**config.mk**
```make
export PLATFORM = ihp-sg13g2
export DESIGN_NAME = scan_mux_flat
export DESIGN_NICKNAME = d
export VERILOG_FILES = /design/src/rtl/scan_mux_pkg.sv /design/src/rtl/scan_mux_if.sv /design/src/rtl/scan_mux_counter.sv /design/src/rtl/scan_mux.sv /design/src/flat_wrapper.sv
export SDC_FILE = /design/constraint.sdc
export NUM_CORES = 1
export LEC_CHECK = 0
export BUFFER_PORTS_ARGS = -buffer_cell sg13g2_buf_4
export CORE_AREA = 20 20 83 86
export CTS_BUF_LIST = sg13g2_buf_16
export CTS_CLUSTER_SIZE = 4
export DETAILED_ROUTE_END_ITERATION = 12
export DIE_AREA = 0 0 103 106
export PLACE_DENSITY_LB_ADDON = 0.08
export SLEW_MARGIN = 20
export SYNTH_ARGS = -nofsm -noshare
export SYNTH_HDL_FRONTEND = slang
export SYNTH_HIERARCHICAL = 1
export SYNTH_SLANG_ARGS = --single-unit
```
**constraint.sdc**
```tcl
create_clock -name clk -period 1.6 [get_ports clk]
set_input_delay 0.32 -clock clk [delete_from_list [all_inputs] [get_ports clk]]
set_output_delay 0.32 -clock clk [all_outputs]
set_load 0.05 [all_outputs]
```
**src/rtl/scan_mux_pkg.sv**
```systemverilog
// ============================================================================
// Module  : scan_mux_pkg
// Brief   : Shared mode/state encodings and constant helpers for scan_mux.
// Revision: 1.0 - initial release
// ============================================================================
`default_nettype none

package scan_mux_pkg;

  localparam logic MODE_MANUAL = 1'b0;
  localparam logic MODE_SCAN   = 1'b1;

  typedef enum logic [1:0] {
    ST_IDLE   = 2'd0,
    ST_MANUAL = 2'd1,
    ST_SCAN   = 2'd2
  } state_t;

  function automatic int clog2(input int value);
    int res;
    int rem;
    res = 0;
    rem = value - 1;
    while (rem > 0) begin
      res++;
      rem = rem >> 1;
    end
    return res;
  endfunction

endpackage

`default_nettype wire

```
**src/rtl/scan_mux_if.sv**
```systemverilog
// ============================================================================
// Module  : scan_mux_if
// Brief   : Input bank / control and handshaked output bundle for scan_mux.
// Revision: 1.0 - initial release
// ============================================================================
`default_nettype none

interface scan_mux_if #(
  parameter int N_CH  = 16,
  parameter int WIDTH = 1,
  parameter int SEL_W = 4
) ();

  logic [N_CH*WIDTH-1:0] in;
  logic [SEL_W-1:0]      sel;
  logic                  mode;
  logic                  en;
  logic [WIDTH-1:0]      out;
  logic [SEL_W-1:0]      out_ch;
  logic                  out_valid;
  logic                  out_ready;
  logic                  out_err;

  modport master (
    output in, sel, mode, en, out_ready,
    input  out, out_ch, out_valid, out_err
  );

  modport slave (
    input  in, sel, mode, en, out_ready,
    output out, out_ch, out_valid, out_err
  );

endinterface

`default_nettype wire

```
**src/rtl/scan_mux_counter.sv**
```systemverilog
// ============================================================================
// Module  : scan_counter
// Brief   : Auto-scan channel pointer with per-channel dwell count.
// Revision: 1.0 - initial release
// ============================================================================
`default_nettype none

module scan_counter
  import scan_mux_pkg::*;
#(
  parameter int N_CH  = 16,
  parameter int SEL_W = 4,
  parameter int DWELL = 1
) (
  input  wire logic             clk,
  input  wire logic             rst_n,
  input  wire logic             i_advance,
  input  wire logic             i_restart,
  output logic      [SEL_W-1:0] o_scan_ptr
);

  localparam int               c_dw_w       = (DWELL > 1) ? clog2(DWELL) : 1;
  localparam logic [c_dw_w-1:0] c_dwell_last = c_dw_w'(DWELL - 1);
  localparam logic [SEL_W-1:0]  c_ptr_last   = SEL_W'(N_CH - 1);

  logic [c_dw_w-1:0] r_dwell_cnt;
  logic [SEL_W-1:0]  r_scan_ptr;

  always_ff @(posedge clk or negedge rst_n) begin
    if (!rst_n) begin
      r_dwell_cnt <= '0;
      r_scan_ptr  <= '0;
    end else if (i_restart) begin
      r_dwell_cnt <= '0;
      r_scan_ptr  <= '0;
    end else if (i_advance) begin
      if (r_dwell_cnt == c_dwell_last) begin
        r_dwell_cnt <= '0;
        r_scan_ptr  <= (r_scan_ptr == c_ptr_last) ? '0 : r_scan_ptr + SEL_W'(1);
      end else begin
        r_dwell_cnt <= r_dwell_cnt + c_dw_w'(1);
      end
    end
  end

  assign o_scan_ptr = r_scan_ptr;

endmodule

`default_nettype wire

```
**src/rtl/scan_mux.sv**
```systemverilog
// ============================================================================
// Module  : scan_mux
// Brief   : N-channel registered mux with valid/ready output and auto-scan.
// Revision: 1.0 - initial release
// ============================================================================
`default_nettype none

module scan_mux
  import scan_mux_pkg::*;
#(
  parameter int N_CH  = 16,
  parameter int WIDTH = 1,
  parameter int SEL_W = 4,
  parameter int DWELL = 1
) (
  input wire logic clk,
  input wire logic rst_n,
  scan_mux_if.slave bus
);

  localparam int               c_depth = 2 ** SEL_W;
  localparam logic [SEL_W:0]   c_n_ch  = (SEL_W + 1)'(N_CH);

  if ((SEL_W != clog2(N_CH)) || (N_CH < 2) || (DWELL < 1)) begin : g_param_bad
    $error("scan_mux: illegal parameter combination");
  end

  state_t             r_state;
  state_t             w_state_nxt;
  logic [SEL_W-1:0]   w_idx;
  logic [SEL_W-1:0]   w_scan_ptr;
  logic               w_scan_adv;
  logic               w_restart;
  logic               w_slot_free;
  logic               w_capture;
  logic               w_oor;
  logic [WIDTH-1:0]   w_data;
  logic [WIDTH-1:0]   w_ch [c_depth];

  logic [WIDTH-1:0]   r_out;
  logic [SEL_W-1:0]   r_out_ch;
  logic               r_out_valid;
  logic               r_out_err;

  // Channel 0 occupies the most-significant slice; unused indices read zero.
  for (genvar gi = 0; gi < c_depth; gi++) begin : g_chan
    if (gi < N_CH) begin : g_used
      assign w_ch[gi] = bus.in[(N_CH-1-gi)*WIDTH +: WIDTH];
    end else begin : g_unused
      assign w_ch[gi] = '0;
    end
  end

  assign w_slot_free = !r_out_valid || bus.out_ready;
  assign w_capture   = bus.en && w_slot_free;
  assign w_oor       = {1'b0, w_idx} >= c_n_ch;
  assign w_data      = w_ch[w_idx];

  always_ff @(posedge clk or negedge rst_n) begin
    if (!rst_n) begin
      r_state <= ST_IDLE;
    end else begin
      r_state <= w_state_nxt;
    end
  end

  // The scan pointer is only observable in SCAN, so it is held at zero in
  // every other state; that makes each entry into SCAN start at channel 0
  // even when the entry happens while the output is stalled.
  always_comb begin
    w_state_nxt = ST_IDLE;
    w_idx       = bus.sel;
    w_scan_adv  = 1'b0;
    w_restart   = 1'b1;
    if (bus.en) begin
      w_state_nxt = (bus.mode == MODE_SCAN) ? ST_SCAN : ST_MANUAL;
    end
    case (w_state_nxt)
      ST_SCAN: begin
        w_restart  = 1'b0;
        w_idx      = (r_state == ST_SCAN) ? w_scan_ptr : '0;
        w_scan_adv = w_slot_free;
      end
      default: begin
      end
    endcase
  end

  scan_counter #(
    .N_CH  (N_CH),
    .SEL_W (SEL_W),
    .DWELL (DWELL)
  ) u_scan_counter (
    .clk        (clk),
    .rst_n      (rst_n),
    .i_advance  (w_scan_adv),
    .i_restart  (w_restart),
    .o_scan_ptr (w_scan_ptr)
  );

  always_ff @(posedge clk or negedge rst_n) begin
    if (!rst_n) begin
      r_out       <= '0;
      r_out_ch    <= '0;
      r_out_valid <= 1'b0;
      r_out_err   <= 1'b0;
    end else if (w_capture) begin
      r_out       <= w_data;
      r_out_ch    <= w_idx;
      r_out_valid <= 1'b1;
      r_out_err   <= w_oor;
    end else if (w_slot_free) begin
      r_out_valid <= 1'b0;
    end
  end

  assign bus.out       = r_out;
  assign bus.out_ch    = r_out_ch;
  assign bus.out_valid = r_out_valid;
  assign bus.out_err   = r_out_err;

endmodule

`default_nettype wire

```
**src/flat_wrapper.sv**
```systemverilog
// flat-port wrapper written by rule: the top's interface ports become plain ports
module scan_mux_flat import scan_mux_pkg::*;
#(
  parameter int N_CH  = 16,
  parameter int WIDTH = 1,
  parameter int SEL_W = 4,
  parameter int DWELL = 1
)
  (clk, rst_n, bus_in, bus_sel, bus_mode, bus_en, bus_out_ready, bus_out, bus_out_ch, bus_out_valid, bus_out_err);
  scan_mux_if #(.N_CH(N_CH), .WIDTH(WIDTH), .SEL_W(SEL_W)) bus_i ();
  input wire logic clk;
  input wire logic rst_n;
  input wire logic [$bits(bus_i.in)-1:0] bus_in;
  input wire logic [$bits(bus_i.sel)-1:0] bus_sel;
  input wire logic [$bits(bus_i.mode)-1:0] bus_mode;
  input wire logic [$bits(bus_i.en)-1:0] bus_en;
  input wire logic [$bits(bus_i.out_ready)-1:0] bus_out_ready;
  output wire logic [$bits(bus_i.out)-1:0] bus_out;
  output wire logic [$bits(bus_i.out_ch)-1:0] bus_out_ch;
  output wire logic [$bits(bus_i.out_valid)-1:0] bus_out_valid;
  output wire logic [$bits(bus_i.out_err)-1:0] bus_out_err;
  assign bus_i.in = bus_in;
  assign bus_i.sel = bus_sel;
  assign bus_i.mode = bus_mode;
  assign bus_i.en = bus_en;
  assign bus_i.out_ready = bus_out_ready;
  assign bus_out = bus_i.out;
  assign bus_out_ch = bus_i.out_ch;
  assign bus_out_valid = bus_i.out_valid;
  assign bus_out_err = bus_i.out_err;
  scan_mux #(.N_CH(N_CH), .WIDTH(WIDTH), .SEL_W(SEL_W), .DWELL(DWELL)) u_core (.clk(clk), .rst_n(rst_n), .bus(bus_i));
endmodule
```
# Word-level counts from Yosys, hierarchy flattened
# Index checks and enable logic that the tools add are counted.
[word_totals]
ff_bits = 13
wordCells = 37
out_inout_bits = 7
[classes]
magnitude_cmp = 1
n_reduce_logical = 5
n_bitwise = 1
add_sub_neg = 2
mux = 17
eq_ne = 5
[ops]
columns = ["op", "count"]
rows = [
  ["two-way mux 4 bit", 6],
  ["two-way mux 1 bit", 8],
  ["greater-or-equal comparator 5 bit, second input constant", 1],
  ["inverter 4 -> 5 bit", 1],
  ["adder 4 x 1 -> 4 bit, second input constant", 1],
  ["binary-select mux 1 bit (select 4 bit)", 1],
  ["equality test 2 bit, second input constant", 2],
  ["equality test 4 bit, second input constant", 1],
  ["two-way mux 2 bit", 2],
  ["inequality test 2 bit, second input constant", 2],
  ["AND reduction 2 bit", 1],
  ["nonzero test 2 bit", 1],
  ["adder 1 bit, second input constant", 1],
  ["logical AND 1 bit", 1],
  ["zero test 1 bit", 1],
  ["logical OR 1 bit", 1],
]

# Logic depth before layout (Yosys ltp)
# Gate-level depths: netlist of the first run.
[depth]
ltp_word = 8
depth_mapped = 8
ltp_nobuf = 7

# By module
# The synthesis of the first run kept the hierarchy.
[by_module_without_submodules]
columns = ["mod", "cells_per_inst", "area_each_um2", "n_inst"]
rows = [
  ["scan_mux", 65, 1017.7, 1],
  ["scan_counter", 15, 310.3, 1],
]

# Worst setup path after synthesis of the first run
# No wires, ideal clock.
[synth_timing]
kind = "input -> register"
from = "input bus_mode"
to = "register u_core.r_out, in the netlist u_core/bus.out"
setup_time_ns = 0.128
cell_stages = 8
t_arrival_ns = 1.206
n_path_buf = 2
path_slack_ns = 0.266
path_cell_list = "and2_1 > buf_4 > mux2_1 > buf_4 > inv_1 > mux4_1 > a22oi_1 > nand3_1"
[synth_via]
elab_chain_len = 8
[synth_lines]
columns = ["item", "line", "text"]
rows = [
  ["start, declared", "flat_wrapper.sv:15", "input wire logic [$bits(bus_i.mode)-1:0] bus_mode;"],
  ["two-way mux 2 bit", "scan_mux.sv:76", "w_state_nxt = (bus.mode == MODE_SCAN) ? ST_SCAN : ST_MANUAL;"],
  ["two-way mux 2 bit", "scan_mux.sv:75", "if (bus.en) begin"],
  ["named net u_core.w_state_nxt[1]", "scan_mux.sv:29", "state_t w_state_nxt;"],
  ["equality test 2 bit", "scan_mux.sv:78", "case (w_state_nxt)"],
  ["two-way mux 4 bit", "scan_mux.sv:78", ""],
  ["inverter 4 -> 5 bit (not written as such)", "scan_mux.sv:57", "assign w_data = w_ch[w_idx];"],
  ["binary-select mux 1 bit (select 4 bit)", "scan_mux.sv:57", ""],
  ["two-way mux 1 bit (not written as such) (2 in series)", "scan_mux.sv:57", ""],
  ["end signal, assigned", "scan_mux.sv:108", "r_out <= w_data;"],
  ["end, declared", "scan_mux.sv:40", "logic [WIDTH-1:0] r_out;"],
]
# The timed path passes the listed nets, and every way through them passes these cells. The select of a mux whose other input is x is not followed.
# A chain may end at the register's enable or synchronous reset.

# Worst setup path in the final report of the first run
[layout_timing]
from = "input bus_en"
to = "register u_core.r_out, in the netlist u_core/bus.out"
[layout_via]
elab_chain_len = 7
word_cells_on_any_way = 8
[layout_lines]
columns = ["item", "line", "text"]
rows = [
  ["start, declared", "flat_wrapper.sv:16", "input wire logic [$bits(bus_i.en)-1:0] bus_en;"],
  ["two-way mux 2 bit", "scan_mux.sv:75", ""],
  ["equality test 2 bit", "scan_mux.sv:78", ""],
  ["two-way mux 4 bit", "scan_mux.sv:78", ""],
  ["inverter 4 -> 5 bit (not written as such)", "scan_mux.sv:57", ""],
  ["binary-select mux 1 bit (select 4 bit)", "scan_mux.sv:57", ""],
  ["two-way mux 1 bit (not written as such) (2 in series)", "scan_mux.sv:57", ""],
]
# Several ways; a longest one is shown, not always the timed one. The select of a mux whose other input is x is not followed.

==> reports/metrics.cfg, run 1 <==
[setup_path]
critPathKind=in2reg
crit_arrival_ns=1.34
critPathMaxFanout=8
ff2ff_path_depth=6
crit_required_ns=1.60
slowest_delay_ns=0.26
cp_cell_sequence=buf_4 > and2_1 > mux2_1 > inv_1 > mux4_1 > a22oi_1 > nand3_1
end_kind=flip-flop
cp_slowest_cell=mux2_1
cp-start-kind=input port

[floorplanning]
start_util_pct=35.2
chipWidth_um=103
n_tap_cell=0
die_h_um=106
io-pin-count=32
die_area_um2=10900
rows=16
coreArea_um2=3770

[cts]
clk_latency_ns=0.12
clk_transition_reported_paths_ns=0.02
cts-hold-fix-buffers=0
ctsHtreeMaxLevel=1
clock-sinks=12
clockBufferDepth=2
ctsResizeCount=0
cts_buffers=3
cts_setup_buffers=0
cts_root_buf=buf_16
cts_tree=done

[grt]
grt_pass1_vias=672
grt-ovfl-total=0
grtUsageTotal_pct=3.90
grt_max_degree=9
grt_pass1_wl_um=4460
antenna_found_initial=0

[timing]
fin_crit_ns=1.35
slew_viol_final=0
fmax_ghz=0.741
drv_fanout=0
setup_slack_ns=0.251
hold_viol_final=0
setup-tns-final_ns=0
fin_crit_sh_pct=84.3
rsz0062_at_grt=no
worstMarginPinSlew_ns=0.238
whs_ns=0.280
setup_viol=0
slew_headroom_pct=90.5
skew_ns=0.000805

[pwr]
power.density_nw_per_um2=506
power.total_w=0.000958
irDropWorstVdd_mv=13.5
power.leakage_nw=132

[synthesis]
syn_nets=105
netlist_instances=80
synth_simple_gate_area_share_pct=23.4
synth_xor_area_share_pct=4.37
ys_types=24
postSynthAreaPerCell_um2=16.6
synth_comb_area_leader=simple AND/OR/NAND/NOR gates
synth_compound_area_share_pct=8.87
ys_warn_count=5
netlist_area_um2=1330
ys_ff_latch=12
synth_flop_cell=dfrbpq_1
synthMuxAreaShare_pct=12.6
synth-seq-area-share_pct=44.3

[placement]
dp_hpwl_um=2470
io_buffers=30
place_congestion=0.471
pre_cts_ws_ns=0.117

[min_path]
holdPathStages=2
hp-class=reg2reg

[cells_and_area]
num_antenna_cells=0
drive_above_1_share_pct=28.9
nNetsFinal=141
fin_util_pct=50.1
area_growth_pct=42.5

[routing]
drc=0
drt_iter0_drc=22
dr.pass1.iters=4
via_per_inst=5.37
vias=612
routedWlPerCell_um=24.9
wirelength_um=2840
drtAntennaViolNets=0

[status]
status=complete, no violations

[job]
drv_cap=0

==> kinds of logic after synthesis <==
| kind of cell | after synthesis |
|---|---|
| AOI/OAI and AO/OA | 11 |
| xor gates and xnor gates | 4 |
| buffers and inverters | 11 |
| DFF | 12 |
| muxes | 7 |
| other | 1 |
| and+or+nand+nor | 34 |
==> placed cells by master, fill, tap and decap left out, drive strengths merged, types with 2 or more instances in the layout <==
cell type  count
a221oi         2
a22oi          4
and2           2
buf           37
dfrbpq        12
inv            8
mux2           5
mux4           2
nand2          6
nand2b         8
nand3          2
nand3b         4
nor2           6
o21ai          5
xor2           3
==> registers in the layout (all words and copies together), names as in the netlist <==
| signal | cells |
|---|---|
| u_core/u_scan_counter/o_scan_ptr | 4 |
| u_core/bus.out | 1 |
| u_core/bus.out_ch | 4 |
| u_core/bus.out_valid | 1 |
| u_core/r_state | 2 |
==> per-layer routing <==
layer	track usage (%)	wire (µm)	vias up	part of all wire, %
Metal4	0	6	0	0.21
Metal1	-	-	352	-
Metal3	5.60	1040	4	36
Metal5	0	0	-	0
Metal2	10.8	1790	256	63
==> final timing paths <==
check / start / end / slack (ns)
setup / recovery: bus_en / u_core/bus.out$_DFFE_PN0P_ / 0.25
min in group asynchronous: rst_n / u_core/u_scan_counter/o_scan_ptr[3]$_DFFE_PN0P_ / 0.39
hold / removal: u_core/bus.out_ch[1]$_DFFE_PN0P_ / u_core/bus.out_ch[1]$_DFFE_PN0P_ / 0.28
max in group asynchronous: rst_n / u_core/bus.out_ch[2]$_DFFE_PN0P_ / 0.90
setup reg to reg: u_core/u_scan_counter/o_scan_ptr[2]$_DFFE_PN0P_ / u_core/bus.out$_DFFE_PN0P_ / 0.40
hold reg to reg: u_core/bus.out_ch[1]$_DFFE_PN0P_ / u_core/bus.out_ch[1]$_DFFE_PN0P_ / 0.28
==> area by class of cell <==
cell class / instances / area (µm²)
Timing Repair Buffer: 34 / 464
Tie cell: 1 / 7.26
Fill cell: 218 / 1880
Multi-Input combinational cell: 56 / 653
Sequential cell: 12 / 588
Clock buffer: 3 / 136
Inverter: 8 / 43.5
==> stage by stage <==
stage / area, µm² / cells
2_1_floorplan: 1330 / 80
3_3_place_gp: 1760 / 111
3_5_place_dp: 1760 / 111
4_1_cts: 1890 / 114
5_1_grt: 1890 / 114
6_report: 1890 / 114
==> cells in the mapped netlist, types with 2 or more instances <==
cell	number	area, µm²
a221oi_1	2	29.0
a22oi_1	4	43.4
and2_1	2	18.1
buf_4	2	29.0
dfrbpq_1	12	588
inv_1	8	43.5
mux2_1	5	90.7
mux4_1	2	76.2
nand2_1	6	43.5
nand2b_1	8	72.6
nand3_1	2	18.1
nand3b_1	4	50.8
nor2_1	6	43.5
o21ai_1	5	45.4
xor2_1	3	43.5
==> worst max-delay path, delay by kind of cell <==
family | cells | cell delay, ns
buffers and inverters | 2 | 0.20
muxes | 2 | 0.51
and+or+nand+nor | 2 | 0.22
AOI/OAI and AO/OA | 1 | 0.09
==> where the power goes <==
group / switching [W] / internal, W / total [W]
Combinational: 0.0000776 / 0.0000801 / 0.000158
Clock: 0.0000858 / 0.000273 / 0.000359
Sequential: 0.00000854 / 0.000433 / 0.000442
No activity file was read; power rests on OpenSTA's default activity.
==> run 2, diff against run 1 <==
==> constraint.sdc (replaced) <==
create_clock -name clk -period 1.4 [get_ports clk]
set_input_delay 0.28 -clock clk [delete_from_list [all_inputs] [get_ports clk]]
set_output_delay 0.28 -clock clk [all_outputs]
set_load 0.05 [all_outputs]
==> reports/metrics.cfg, run 2 (synthesis results as in run 1) <==
[routing]
dr.pass1.iters=4  ; unchanged
drt_iter0_drc=27  ; was 22
vias=606  ; was 612
wirelength_um=2760  ; was 2840 µm
drtAntennaViolNets=0  ; unchanged
via_per_inst=5.27  ; was 5.37
routedWlPerCell_um=24.0  ; was 24.9 µm
drc=0  ; unchanged

[cts]
cts_tree=done  ; unchanged
cts_root_buf=buf_16  ; unchanged
ctsHtreeMaxLevel=1  ; unchanged
cts_buffers=3  ; unchanged
clockBufferDepth=2  ; unchanged
cts_setup_buffers=0  ; unchanged
clock-sinks=12  ; unchanged
cts-hold-fix-buffers=0  ; unchanged
clk_transition_reported_paths_ns=0.02  ; about the same
clk_latency_ns=0.12  ; about the same
ctsResizeCount=0  ; unchanged

[cells_and_area]
layout_common_cells=buf_4 (30), dfrbpq_1 (12), inv_1 (8), nand2b_1 (8)  ; unchanged
fin_area_um2=1900  ; was 1890 µm²
num_antenna_cells=0  ; unchanged
fin_util_pct=50.3  ; was 50.1%
area_growth_pct=43.0  ; was 42.5%
drive_above_1_share_pct=28.7  ; was 28.9%
layout_commonest_cell=buf_4  ; unchanged
nNetsFinal=142  ; was 141
finalNonFillerCells=115  ; was 114

[timing]
rsz0062_at_grt=no  ; unchanged
setup-tns-final_ns=0  ; unchanged
worstMarginPinSlew_ns=0.227  ; was 0.238 ns
drv_fanout=0  ; unchanged
slew_headroom_pct=91.0  ; was 90.5%
slew_viol_final=0  ; unchanged
fin_crit_sh_pct=89.8
fmax_ghz=0.796
skew_ns=0.000457  ; was 0.000805 ns
setup_slack_ns=0.143  ; was 0.251 ns
hold_viol_final=0  ; unchanged
fin_crit_ns=1.26
setup_viol=0  ; unchanged

[setup_path]
cp_cell_sequence=buf_4 > and2_1 > buf_1 > inv_1 > o21ai_1 > mux4_1 > a22oi_1 > nand3_1  ; was buf_4 > and2_1 > mux2_1 > inv_1 > mux4_1 > a22oi_1 > nand3_1
crit_family=compound AO/OA/AOI/OAI gates  ; was multiplexers
critPathKind=in2reg  ; unchanged
end_kind=flip-flop  ; unchanged
path_buf_inv=3  ; was 2
crit_required_ns=1.39  ; was 1.60 ns
crit_arrival_ns=1.25  ; was 1.34 ns
cp_slowest_cell=o21ai_1  ; was mux2_1
cp-start-kind=input port  ; unchanged
critPathMaxFanout=5  ; was 8
slowest_delay_ns=0.22  ; was 0.26 ns

[grt]
grt-ovfl-total=0  ; unchanged
grt_pass1_vias=654  ; was 672
grt_max_degree=9  ; unchanged
grtUsageTotal_pct=3.77  ; was 3.90%
antenna_found_initial=0  ; unchanged
grt_pass1_wl_um=4360  ; was 4460 µm

[placement]
pre_cts_ws_ns=0.00132  ; was 0.117 ns
dp_hpwl_um=2460  ; was 2470 µm
place_congestion=0.473  ; was 0.471
io_buffers=30  ; unchanged
place_inst=112  ; was 111
placed_cell_area_um2=1760  ; about the same

[min_path]
hp-class=reg2reg  ; unchanged

[floorplanning]
io-pin-count=32  ; unchanged
die_h_um=106  ; unchanged
die_area_um2=10900  ; unchanged
start_util_pct=35.2  ; unchanged
rows=16  ; unchanged
coreArea_um2=3770  ; unchanged
chipWidth_um=103  ; unchanged
n_tap_cell=0  ; unchanged

[status]
status=complete, no violations  ; unchanged

[job]
drv_cap=0  ; unchanged

[pwr]
power.density_nw_per_um2=574  ; was 506 nW/µm²
irDropWorstVdd_mv=1.77  ; was 13.5 mV
power.leakage_nw=128  ; was 132 nW

[run 2: cell count changes in the layout (fill, tap and decap cells not counted), sizes merged]
cell,change
buf,+1
[run 2: area by class of cell]
cell class / instances / area, µm²
clock buffers: 3 / 136
fillers: 238 / 1870
inverters: 8 / 43.5
multi-input cells: 56 / 653
flip-flops and latches: 12 / 588
tie cells: 1 / 7.26
repair buffers: 35 / 472
[run 2: where the power goes]
| group | internal (W) | switching [W] |
|---|---|---|
| sequential | 0.000495 | 0.0000102 |
| combinational | 0.0000921 | 0.0000883 |
| clock | 0.000311 | 0.0000928 |
[run 2: worst reg2reg max path: stages, from the launching register on]
cell	delay, ns
dfrbpq_1	0.20
nand3b_1	0.10
mux2_1	0.18
inv_1	0.12
mux4_1	0.26
a22oi_1	0.09
nand3_1	0.08
[run 2: through the flow]
step                hold slack [ns]  total power (W)
detailed placement            0.278         0.000692
global route                  0.299          0.00113
floorplan                     0.309         0.000609
finish                        0.279          0.00109
CTS                           0.285          0.00110
global placement              0.276         0.000691
[run 2: final timing paths]
check | startpoint | endpoint | slack [ns] | depth (start not counted)
worst min register to register | u_core/bus.out_ch[1]$_DFFE_PN0P_ | u_core/bus.out_ch[1]$_DFFE_PN0P_ | 0.28 | 2
worst max-delay path | bus_en | u_core/bus.out$_DFFE_PN0P_ | 0.14 | 8
min in group asynchronous | rst_n | u_core/u_scan_counter/o_scan_ptr[3]$_DFFE_PN0P_ | 0.35 | 1
max in group asynchronous | rst_n | u_core/bus.out$_DFFE_PN0P_ | 0.76 | 2
worst max register to register | u_core/u_scan_counter/o_scan_ptr[2]$_DFFE_PN0P_ | u_core/bus.out$_DFFE_PN0P_ | 0.25 | 6
worst min-delay path | u_core/bus.out_ch[1]$_DFFE_PN0P_ | u_core/bus.out_ch[1]$_DFFE_PN0P_ | 0.28 | 2
[run 2: layer usage]
metal   wire length (µm)  track usage [%]
Metal5                 0                0
Metal4                15                0
Metal3              1000             5.20
Metal2              1740             10.7
